**src/rtl/pipe_scoreboard.sv**
```systemverilog
`default_nettype none
// ============================================================================
// pipe_scoreboard : in-order issue scoreboard tracking pending register writes
//                   and stalling ID on read-after-write hazards.
//                   Define PIPE_SCOREBOARD_FWD_EN to assume EX/MEM forwarding
//                   (only a load in EX blocks); otherwise full interlock.
// Revision: 1.0
// ============================================================================
module pipe_scoreboard #(
  parameter int REG_ADDR_WIDTH  = 3,
  parameter int NUM_RD_PORTS    = 2,
  parameter int WB_LATENCY      = 3,
  parameter int STALL_CNT_WIDTH = 16
) (
  input  logic                                          clk_i,
  input  logic                                          rst_i,
  input  logic                                          issue_valid_i,
  input  logic                                          issue_wr_en_i,
  input  logic [REG_ADDR_WIDTH-1:0]                     issue_wr_addr_i,
  input  logic                                          issue_is_load_i,
  input  logic [NUM_RD_PORTS-1:0][REG_ADDR_WIDTH-1:0]   rd_addr_i,
  input  logic [NUM_RD_PORTS-1:0]                       rd_used_i,
  input  logic                                          flush_i,
  output logic                                          pipeline_ready_o,
  output logic [STALL_CNT_WIDTH-1:0]                    stall_cnt_o
);

  logic [WB_LATENCY-1:0]                      valid_q, valid_d;
  logic [WB_LATENCY-1:0][REG_ADDR_WIDTH-1:0]  addr_q, addr_d;
  logic [WB_LATENCY-1:0]                      load_q, load_d;
  logic [STALL_CNT_WIDTH-1:0]                 stall_cnt_q, stall_cnt_d;
  logic [WB_LATENCY-1:0]                      slot_qual;
  logic [NUM_RD_PORTS-1:0]                    port_hazard;
  logic                                       ready;
  logic                                       unused_sig;

  // Which slots can still block a reader (not yet visible through forwarding/RF).
  genvar s;
  generate
    for (s = 0; s < WB_LATENCY; s++) begin : g_qual
`ifdef PIPE_SCOREBOARD_FWD_EN
      if (s == 0) begin : g_ex
        assign slot_qual[s] = valid_q[s] & load_q[s];
      end else begin : g_fwd
        assign slot_qual[s] = 1'b0;
      end
`else
      assign slot_qual[s] = valid_q[s];
`endif
    end
  endgenerate

  always_comb begin
    port_hazard = '0;
    for (int p = 0; p < NUM_RD_PORTS; p++) begin
      if (rd_used_i[p] && (rd_addr_i[p] != '0)) begin
        for (int k = 0; k < WB_LATENCY; k++) begin
          if (slot_qual[k] && (addr_q[k] == rd_addr_i[p])) begin
            port_hazard[p] = 1'b1;
          end
        end
      end
    end
  end

  assign ready = ~|port_hazard;

  // Hazards above see pre-shift contents, so a flushed EX entry still blocks this cycle.
  always_comb begin
    valid_d = valid_q;
    addr_d  = addr_q;
    load_d  = load_q;
    for (int k = WB_LATENCY - 1; k > 0; k--) begin
      valid_d[k] = valid_q[k-1] & ~((k == 1) & flush_i);
      addr_d[k]  = addr_q[k-1];
      load_d[k]  = load_q[k-1];
    end
    valid_d[0] = issue_valid_i & ready & issue_wr_en_i;
    addr_d[0]  = issue_wr_addr_i;
    load_d[0]  = issue_is_load_i;
  end

  always_comb begin
    stall_cnt_d = stall_cnt_q;
    if (issue_valid_i && !ready && (stall_cnt_q != '1)) begin
      stall_cnt_d = stall_cnt_q + STALL_CNT_WIDTH'(1);
    end
  end

  always_ff @(posedge clk_i) begin
    if (rst_i) begin
      valid_q     <= '0;
      stall_cnt_q <= '0;
    end else begin
      valid_q     <= valid_d;
      stall_cnt_q <= stall_cnt_d;
    end
    addr_q <= addr_d;
    load_q <= load_d;
  end

  assign pipeline_ready_o = ready;
  assign stall_cnt_o      = stall_cnt_q;

  // Load flags and flush are not consulted in every configuration.
  assign unused_sig = ^{load_q, flush_i};

endmodule
`default_nettype wire

```
**config.mk**
```make
export PLATFORM = ihp-sg13g2
export DESIGN_NAME = pipe_scoreboard
export DESIGN_NICKNAME = d
export VERILOG_FILES = /design/src/rtl/pipe_scoreboard.sv
export SDC_FILE = /design/constraint.sdc
export NUM_CORES = 1
export LEC_CHECK = 0
export CAP_MARGIN = 40
export CORE_UTILIZATION = 46
export CTS_CLUSTER_DIAMETER = 50
export DETAILED_ROUTE_END_ITERATION = 6
export DONT_BUFFER_PORTS = 1
export PLACE_DENSITY = 0.65
export SKIP_LAST_GASP = 1
export SLEW_MARGIN = 20
export SYNTH_ARGS = -nofsm -noshare
export SYNTH_HDL_FRONTEND = slang
export SYNTH_SLANG_ARGS = --single-unit
```
**constraint.sdc**
```tcl
create_clock -name clk_i -period 1.56 [get_ports clk_i]
set_input_delay 0.312 -clock clk_i [delete_from_list [all_inputs] [get_ports clk_i]]
set_output_delay 0.312 -clock clk_i [all_outputs]
set_load 0.02 [all_outputs]
```
### Yosys cells after proc, flatten, opt, wreduce, memory -nomap -nowiden

Index checks and enable logic that the tools add are counted.

| storage, ports and cells | value |
|---|---|
| input bits | 17 |
| logic and storage cells | 39 |
| bits in registers | 28 |

| cells by class | value |
|---|---|
| bitwise gates (word level) | 4 |
| equality and inequality tests | 7 |
| reductions and logical operators | 14 |
| add/subtract/negate cells | 1 |
| muxes and demuxes | 8 |

Operators by type and width:

| cell | count |
|---|---|
| $eq 3x3->1 | 6 |
| $add 16x1->16 const B | 1 |
| $ne 16x16->1 const B | 1 |
| $logic_and 1x1->1 | 10 |
| $mux 1 | 8 |
| $reduce_bool 3->1 | 2 |
| $and 1x1->1 | 3 |
| $reduce_or 2->1 | 1 |
| $logic_not 1->1 | 1 |
| $not 1->1 | 1 |

### Logic depth before layout (Yosys ltp)

Gate-level depths: netlist of run 1.

| depth | value |
|---|---|
| word-level depth | 10 |
| gate-level depth with buffers | 8 |
| gate-level depth less buffers | 6 |

### Worst setup path before layout of run 1

OpenSTA, ideal clock, no wires.

| timing | value |
|---|---|
| path kind | reg2reg |
| start | reg stall_cnt_q[10] (netlist: stall_cnt_o[10]) |
| end | reg stall_cnt_q[7] (netlist: stall_cnt_o[7]) |
| data required time | 1.434 ns |
| data arrival time | 1.184 ns |
| stages on the path, launching flop included | 7 |
| period minus slack after synthesis | 1.310 ns |
| path slack | 0.250 ns |
| path through | dfrbpq_1 -> and4_1 -> nand4_1 -> nor4_2 -> or2_1 -> or3_2 -> a21oi_2 |

| on the way | value |
|---|---|
| word-level cells in the longest chain between the ends | 2 |

RTL lines:

| element | RTL line | source |
|---|---|---|
| start, declared | 31 | `logic [STALL_CNT_WIDTH-1:0] stall_cnt_q, stall_cnt_d;` |
| start signal, assigned | 96 | `stall_cnt_q <= stall_cnt_d;` |
| $ne 16x16->1 | 85 | `if (issue_valid_i && !ready && (stall_cnt_q != '1)) begin` |
| $logic_and 1x1->1 | 85 |  |

No other way between the ends.
A chain may end at the register's enable or synchronous reset.

### Final worst setup path of run 1

| timing | value |
|---|---|
| start | reg stall_cnt_q[3] (netlist: stall_cnt_o[3]) |
| end | reg stall_cnt_q[12] (netlist: stall_cnt_o[12]) |

| on the way | value |
|---|---|
| word-level cells in the longest chain between the ends | 2 |

RTL lines:

| element |
|---|
| branches (longest 2 deep; another with $add 16x1->16) |

Several ways; the timed one is not identified.

==> flow_summary.ini, run 1 <==
[setup_path]
path_common_cell = nand4_1
path_max_fanout = 5
max_stage_delay_ps = 250
worstPathArrival_ps = 1430
cp-start-kind = flip-flop
crit_start = stall_cnt_o[3]$_SDFFE_PP0P_
r2r_start = stall_cnt_o[3]$_SDFFE_PP0P_
cp-end-kind = flip-flop
critical_path_class = reg -> reg
ff2ff_setup_slack_ps = 200
cpMaxStageDelayCell = nand4_1
crit_buf_inv = 0
critPathTopFamily = simple AND/OR/NAND/NOR gates
rr_endpoint = stall_cnt_o[12]$_SDFFE_PP0P_
crit_chain = nand4_1, nor3_2, and2_1, nand4_1, or3_1, a21oi_1
worstPathRequired_ps = 1630
reg2reg_depth = 6

[flow_run]
max_cap_violations = 0

[final_layout]
fillers = 308
nNetsFinal = 218
diodes = 0
fin_util = 0.5660
drive_gt1_frac = 0.06533
final_cells = 199
syn2layout_area_growth_pct = 14.30
final_area_mm2 = 0.003103

[logic_synthesis]
synthTopCellsByCount = dfrbpq_1 (28), xnor2_1 (18), o21ai_1 (13)
synth_area_leaders = dfrbpq_1 (51%), xnor2_1 (9.6%), nand4_1 (4.8%)
synth_compound_area_frac = 0.07953
synth_seq_cells = 28
yosys_most_used_dff = dfrbpq_1
ys_types = 27
synth_comb_area_leader = simple AND/OR/NAND/NOR gates
synth-warning-count = 1
synth_xor_area_frac = 0.09626
synthCells = 153
synth.avg_cell_area_um2 = 17.74
yosysSeqAreaShare = 0.5054
synth_top_area_share = 0.5054
yosysMostFrequentCell = dfrbpq_1
synth.largest_area_cell = dfrbpq_1
yosys.area_share.simple = 0.2480
syn-cell-area_mm2 = 0.002714
muxShareOfSynthArea = 0.03342

[drt]
dr.pass1.iters = 4
dr.first_iter.drc_count = 48
wirelength_mm = 4.658
via_per_inst = 5.839
drc = 0
ant_nets = 0
wire_per_inst_um = 23.41
num_vias = 1162

[die]
die_w_um = 111.8
dieArea_mm2 = 0.01250
nWellTaps = 0
die_h_um = 111.8
fp.coreArea_mm2 = 0.005481
num_rows = 19
io_pins = 34
initial_core_util = 0.4952

[power]
power.density_mw_per_mm2 = 415.6
total_power_mw = 1.289
p_leak_nw = 159.3
vdd_ir_drop_max_uv = 2515

[global_route]
track_usage = 0.05662
grt_antenna_before_repair = 0
overflow = 0
grt_max_degree = 22
grt_pass1_vias = 1169
grt_pass1_wl_mm = 7.668

[place]
place_hpwl_mm = 3.804
gp_congestion = 0.4854
place_ws_ps = 177.3
io_buffers = 0
placed_cells = 194
placed_area_mm2 = 0.003030

[timing]
fin_ws_ps = 197.4
worst_slew_pin_slew_ps = 374.3
fmax_mhz = 733.9
drv_slew = 0
period_share = 0.8735
finalSetupViolCount = 0
setup_tns_ps = 0
rsz0062_at_grt = no
fin_worst_skew_ps = 6.182
hold_violations = 0
hold_slack_ps = 143.9
min_period_ps = 1363
drv_fanout = 0
max_slew_margin = 0.8507

[min_path]
whs_path_depth = 0
whs_endpoint = addr_d[4]$_DFF_P_
hold_class = in -> reg
min-delay-start = issue_wr_addr_i[1]

[clock_network]
cts_buffers = 5
cts_tree = done
cts_num_sinks = 28
ctsHoldBuffers = 0
clk_pin_slew_ps = 50
cts_htree_levels = 2
cts_setup_buffers = 0
cts.repair.resized = 0
clk_latency_ps = 200
ctsLongestPathBuffers = 2
root_buffer = buf_4

[run_status]
status = completed
[power breakdown]
group | internal [mW] | switching (mW) | total [mW]
logic | 0.0210 | 0.0226 | 0.0436
clock network | 0.119 | 0.146 | 0.265
registers | 0.973 | 0.00778 | 0.981
total | 1.11 | 0.177 | 1.29
[worst max-delay path by stage]
stage,to,slack (ps),cells after the start
floorplan,stall_cnt_o[7]$_SDFFE_PP0P_,250,6
global placement,stall_cnt_o[7]$_SDFFE_PP0P_,180,9
detailed placement,stall_cnt_o[7]$_SDFFE_PP0P_,180,9
CTS,stall_cnt_o[7]$_SDFFE_PP0P_,190,6
global route,stall_cnt_o[12]$_SDFFE_PP0P_,30,6
finish,stall_cnt_o[12]$_SDFFE_PP0P_,200,6
[cell families after synthesis]
family                 count (synthesis)
AO/OA/AOI/OAI                         23
XOR/XNOR                              18
buffers and inverters                 13
flip-flops                            28
multiplexers                           5
other                                  1
AND/OR/NAND/NOR                       65
[cell type report]
type / instances / area, µm² / share of cell area
Clock buffer: 5 / 72.58 / 0.02339
Tie cell: 28 / 203.2 / 0.06550
Timing Repair Buffer: 19 / 170.6 / 0.05497
Inverter: 8 / 43.55 / 0.01404
Sequential cell: 28 / 1372 / 0.4421
Multi-Input combinational cell: 111 / 1241 / 0.4000
[metal layers]
metal,vias to the layer above,wire length (µm),global-route usage
Metal2,502,2646,0.1538
Metal4,0,141,0
Metal5,-,0,0
Metal1,634,-,-
Metal3,26,1870,0.08178
[state kept, by name, indices dropped and copies added, names as in the netlist]
| signal | count |
|---|---|
| stall_cnt_o | 16 |
| addr_d | 6 |
| addr_q | 3 |
| slot_qual | 3 |
[worst reg2reg max path, stage by stage, from the launching register on]
cell	delay, ps
dfrbpq_1	190
nand4_1	250
nor3_2	210
and2_1	170
nand4_1	160
or3_1	170
a21oi_1	90
[placed cells by master (no fill, tap or decap), types with 3 or more instances in the layout]
| master | instances |
|---|---|
| buf_4 | 5 |
| or3_1 | 7 |
| inv_1 | 8 |
| nor2b_1 | 5 |
| nor3_1 | 5 |
| buf_1 | 17 |
| tiehi | 28 |
| nand2_1 | 5 |
| nand3_1 | 7 |
| a21oi_1 | 8 |
| xnor2_1 | 18 |
| o21ai_1 | 13 |
| and2_1 | 4 |
| dfrbpq_1 | 28 |
| nand4_1 | 12 |
| mux2_1 | 5 |
| or3_2 | 3 |
| nor2_1 | 8 |
(Power assumes the default switching activity.)
==> run 2, diff against run 1 <==
--- a/config.mk
+++ b/config.mk
@@ -11,6 +11,7 @@
 export DETAILED_ROUTE_END_ITERATION = 6
 export DONT_BUFFER_PORTS = 1
 export PLACE_DENSITY = 0.65
+export RECOVER_POWER = 100
 export SKIP_LAST_GASP = 1
 export SLEW_MARGIN = 20
 export SYNTH_ARGS = -nofsm -noshare
==> flow_summary.ini, run 2 (synthesis results as in run 1) <==
[drt]
wire_per_inst_um = 23.40
num_vias = 1160
via_per_inst = 5.829
drc = 0
wirelength_mm = 4.657
dr.first_iter.drc_count = 50
dr.pass1.iters = 4
ant_nets = 0

[setup_path]
worstPathArrival_ps = 1470
critical_path_class = reg -> reg
worstPathRequired_ps = 1640
path_max_fanout = 7
crit_start = addr_d[3]$_DFF_P_
reg2reg_depth = 9
r2r_start = addr_d[3]$_DFF_P_
rr_endpoint = stall_cnt_o[7]$_SDFFE_PP0P_
cp-end-kind = flip-flop
ff2ff_setup_slack_ps = 160
cp-start-kind = flip-flop

[place]
place_ws_ps = 177.3
io_buffers = 0
gp_congestion = 0.4854
place_hpwl_mm = 3.804

[run_status]
status = completed

[die]
io_pins = 34
initial_core_util = 0.4952
nWellTaps = 0
dieArea_mm2 = 0.01250
die_h_um = 111.8
fp.coreArea_mm2 = 0.005481
die_w_um = 111.8
num_rows = 19

[min_path]
min-delay-start = issue_wr_addr_i[1]
whs_path_depth = 0
hold_class = in -> reg
whs_endpoint = addr_d[4]$_DFF_P_

[clock_network]
ctsHoldBuffers = 0
clk_pin_slew_ps = 50
clk_latency_ps = 200
cts_num_sinks = 28
ctsLongestPathBuffers = 2
cts_setup_buffers = 0
root_buffer = buf_4
cts_buffers = 5
cts_tree = done
cts_htree_levels = 2
cts.repair.resized = 0

[final_layout]
fillers = 312
final-seq-area_mm2 = 0.001372
syn2layout_area_growth_pct = 13.50
multi_input_area_mm2 = 0.001236
diodes = 0
drive_gt1_frac = 0.05528
final_cell_mix = dfrbpq_1 (28), tiehi (28), xnor2_1 (18), buf_1 (18), o21ai_1 (13)
largest_register_ffs = 16
nNetsFinal = 218

[timing]
fin_ws_ps = 164.6
period_share = 0.8945
hold_violations = 0
hold_slack_ps = 143.7
min_period_ps = 1395
worst_slew_pin_slew_ps = 371.6
max_slew_margin = 0.8518
rsz0062_at_grt = no
fmax_mhz = 716.6
drv_fanout = 0
drv_slew = 0
finalSetupViolCount = 0
setup_tns_ps = 0
fin_worst_skew_ps = 6.189

[power]
p_leak_nw = 159.5
power.density_mw_per_mm2 = 418.0
vdd_ir_drop_max_uv = 2955

[global_route]
grt_antenna_before_repair = 0
grt_max_degree = 22
grt_pass1_wl_mm = 7.668
overflow = 0
grt_pass1_vias = 1169
track_usage = 0.05662

[flow_run]
max_cap_violations = 0
==> run 2: through the flow <==
stage / power [mW] / instance area (µm²) / std cells / util
global route: 1.334 / 3081 / 199 / 0.5621
CTS: 1.299 / 3103 / 199 / 0.5660
floorplan: 1.032 / 2910 / 180 / -
detailed placement: 1.036 / 3030 / 194 / 0.5528
global placement: 1.033 / 3030 / 194 / 0.5528
finish: 1.288 / 3081 / 199 / 0.5621
==> run 2: cell type report <==
class	instances	share of cell area
Timing Repair Buffer	19	0.05006
Clock buffer	5	0.02356
Tie cell	28	0.06596
Multi-Input combinational cell	111	0.4011
Sequential cell	28	0.4452
Inverter	8	0.01413
==> run 2: power by group <==
group / switching, mW / total (mW) / internal [mW]
Clock: 0.145 / 0.264 / 0.119
Sequential: 0.00782 / 0.981 / 0.973
Combinational: 0.0226 / 0.0432 / 0.0205
Total: 0.175 / 1.29 / 1.11
==> run 2: routing by layer <==
| metal | up-vias | global-route usage | wire, µm |
|---|---|---|---|
| Metal1 | 634 | - | - |
| Metal2 | 498 | 0.1538 | 2670 |
| Metal3 | 28 | 0.08178 | 1865 |
| Metal4 | 0 | 0 | 120 |
| Metal5 | - | 0 | 0 |
==> run 2: critical path: stages (launching register included) <==
cell      delay (ps)
dfrbpq_1         230
xnor2_1          120
nand4_1          130
nand3_1           80
a22oi_1           60
buf_1            170
buf_8            120
buf_1            100
or3_2            190
a21oi_1           70
==> run 2: worst max path at each step <==
stage,slack [ps],to
6_report,160,stall_cnt_o[7]$_SDFFE_PP0P_
5_1_grt,30,stall_cnt_o[7]$_SDFFE_PP0P_
4_1_cts,190,stall_cnt_o[7]$_SDFFE_PP0P_
3_5_place_dp,180,stall_cnt_o[7]$_SDFFE_PP0P_
3_3_place_gp,180,stall_cnt_o[7]$_SDFFE_PP0P_
2_1_floorplan,250,stall_cnt_o[7]$_SDFFE_PP0P_
==> run 3, diff against run 2 <==
--- a/config.mk
+++ b/config.mk
@@ -5,11 +5,13 @@
 export SDC_FILE = /design/constraint.sdc
 export NUM_CORES = 1
 export LEC_CHECK = 0
+export ABC_AREA = 1
 export CAP_MARGIN = 40
 export CORE_UTILIZATION = 46
 export CTS_CLUSTER_DIAMETER = 50
 export DETAILED_ROUTE_END_ITERATION = 6
 export DONT_BUFFER_PORTS = 1
+export GPL_ROUTABILITY_DRIVEN = 0
 export PLACE_DENSITY = 0.65
 export RECOVER_POWER = 100
 export SKIP_LAST_GASP = 1
==> constraint.sdc (replaced) <==
create_clock -name clk_i -period 1.3 [get_ports clk_i]
set_input_delay 0.26 -clock clk_i [delete_from_list [all_inputs] [get_ports clk_i]]
set_output_delay 0.26 -clock clk_i [all_outputs]
set_load 0.02 [all_outputs]
==> flow_summary.ini, run 3 <==
[run_status]
status = finished with violations
violations = negative setup slack

[logic_synthesis]
synth_area_leaders = dfrbpq_1 (49%), nand3_1 (9.0%), xnor2_1 (8.8%)
syn-cell-area_mm2 = 0.002809
synthCells = 183
synth.avg_cell_area_um2 = 15.35
synth_xor_area_frac = 0.1085
yosysSeqAreaShare = 0.4884
synth-warning-count = 1
synth_seq_cells = 28
synthTopCellsByCount = dfrbpq_1 (28), nand3_1 (28), nor2_1 (23)
muxShareOfSynthArea = 0
synth.largest_area_cell = dfrbpq_1
yosys.area_share.simple = 0.2946
synth_compound_area_frac = 0.04972
synth_comb_area_leader = simple AND/OR/NAND/NOR gates
ys_types = 21
synth_top_area_share = 0.4884
yosys_most_used_dff = dfrbpq_1

[final_layout]
nNetsFinal = 294
fin_util = 0.6176
fillers = 327
final_cell_mix = buf_1 (53), nand3_1 (28), tiehi (28)
final-seq-area_mm2 = 0.001377
syn2layout_area_growth_pct = 29.26
layout_commonest_cell = buf_1
largest_register_ffs = 16
diodes = 0
final_cells = 277
multi_input_area_mm2 = 0.001299
final_area_mm2 = 0.003631
drive_gt1_frac = 0.1300

[power]
combPwrFrac = 0.061
p_clk_frac = 0.210
swShare = 0.1528
p_int_mw = 1.381
vdd_ir_drop_max_uv = 3732
seqPwrFrac = 0.730
p_leak_nw = 153.7
power.density_mw_per_mm2 = 449.1
total_power_mw = 1.630
switching_power_mw = 0.2491

[die]
die_h_um = 113.1
die_w_um = 113.1
nWellTaps = 0
dieArea_mm2 = 0.01280
fp.coreArea_mm2 = 0.005879
io_pins = 34
num_rows = 20
initial_core_util = 0.4778

[drt]
dr.pass1.iters = 4
drc = 0
num_vias = 1420
wirelength_mm = 5.444
via_per_inst = 5.126
dr.first_iter.drc_count = 47
wire_per_inst_um = 19.65
ant_nets = 0

[place]
place_hpwl_mm = 4.270
placed_cells = 250
place_ws_ps = -237.6
placed_area_mm2 = 0.003333
io_buffers = 0

[global_route]
overflow = 0
grt_pass1_wl_mm = 8.654
track_usage = 0.06030
grt_max_degree = 9
grt_antenna_before_repair = 0
grt_pass1_vias = 1478

[setup_path]
ff2ff_setup_slack_ps = -250
worstPathRequired_ps = 1390
reg2reg_depth = 13
critical_path_class = reg -> reg
cp-end-kind = flip-flop
cp-start-kind = flip-flop
path_max_fanout = 6
worstPathArrival_ps = 1640

[clock_network]
clk_latency_ps = 200
clk_pin_slew_ps = 50
root_buffer = buf_4
cts_htree_levels = 2
cts_num_sinks = 28
ctsHoldBuffers = 0
ctsLongestPathBuffers = 2
cts_buffers = 5
cts_tree = done

[min_path]
hold_class = in -> reg
whs_path_depth = 0

[timing]
worst_slew_pin_slew_ps = 199.0
hold_violations = 0
period_share = 1.195
min_period_ps = 1553
fin_worst_skew_ps = 6.836
hold_slack_ps = 94.04
finalSetupViolCount = 17
fmax_mhz = 643.9
drv_slew = 0
drv_fanout = 0
fin_ws_ps = -253.0
rsz0062_at_grt = yes
max_slew_margin = 0.9207
setup_tns_ps = -3567

[flow_run]
max_cap_violations = 0
[run 3: cell count changes after synthesis, moves of 4 or more]
| cell | delta |
|---|---|
| nand3_1 | +21 |
| nand2_1 | +16 |
| nor2_1 | +15 |
| inv_1 | +10 |
| o21ai_1 | -9 |
| or3_1 | -7 |
| mux2_1 | -5 |
| nand2b_1 | +5 |
| and2_1 | -4 |
| nand4_1 | -4 |
| nor3_1 | -4 |
| xor2_1 | +4 |
[run 3: worst paths after layout]
kind                                    start                           to
hold reg to reg             addr_d[8]$_DFF_P_            addr_q[8]$_DFF_P_
hold / removal             issue_wr_addr_i[1]            addr_d[4]$_DFF_P_
setup reg to reg  stall_cnt_o[1]$_SDFFE_PP0P_  stall_cnt_o[8]$_SDFFE_PP0P_
setup / recovery  stall_cnt_o[1]$_SDFFE_PP0P_  stall_cnt_o[8]$_SDFFE_PP0P_
[run 3: layout make-up]
class / count / share of cell area
Timing Repair Buffer: 64 / 0.1534
Tie cell: 28 / 0.05597
Multi-Input combinational cell: 131 / 0.3578
Inverter: 19 / 0.02949
Clock buffer: 7 / 0.02399
Sequential cell: 28 / 0.3793
[run 3: power by group through the flow]
stage                     logic [mW]  clock network [mW]  registers, mW
after floorplan               0.0597                   0           1.21
after global placement        0.0871                   0           1.21
after detailed placement      0.0910                   0           1.21
after CTS                     0.0949               0.359           1.19
after global routing           0.110               0.384           1.19
final                         0.0987               0.342           1.19
[run 3: critical path, cell delays in order (launching register included)]
cell	delay, ps
dfrbpq_2	200
nand2_2	60
nor3_2	100
nand4_1	130
buf_2	110
nor3_2	100
nand4_1	170
nor3_2	130
nand2_1	90
nand2_2	60
nand2_2	80
buf_8	100
nor2_1	70
nor2_1	50
[run 3: layer usage]
layer	wire length (µm)	vias to the layer above	GRT usage
Metal1	-	782	-
Metal5	0	-	0
Metal2	3090	611	0.1586
Metal4	120	0	0
Metal3	2234	27	0.09086
[run 3: cells by family (layout without fill, tap and decap cells)]
kind of cell    after synthesis  count (layout)
flops                        28              28
compound gates               15              15
other cells                   1              28
buf+inv                      23              90
simple gates                 95              95
xor+xnor                     21              21
[run 3: timing repair]
item,CTS,global route
setup endpoints to repair,17,17
setup buffers,18,5
gates resized for setup,12,5
pin swaps,4,3
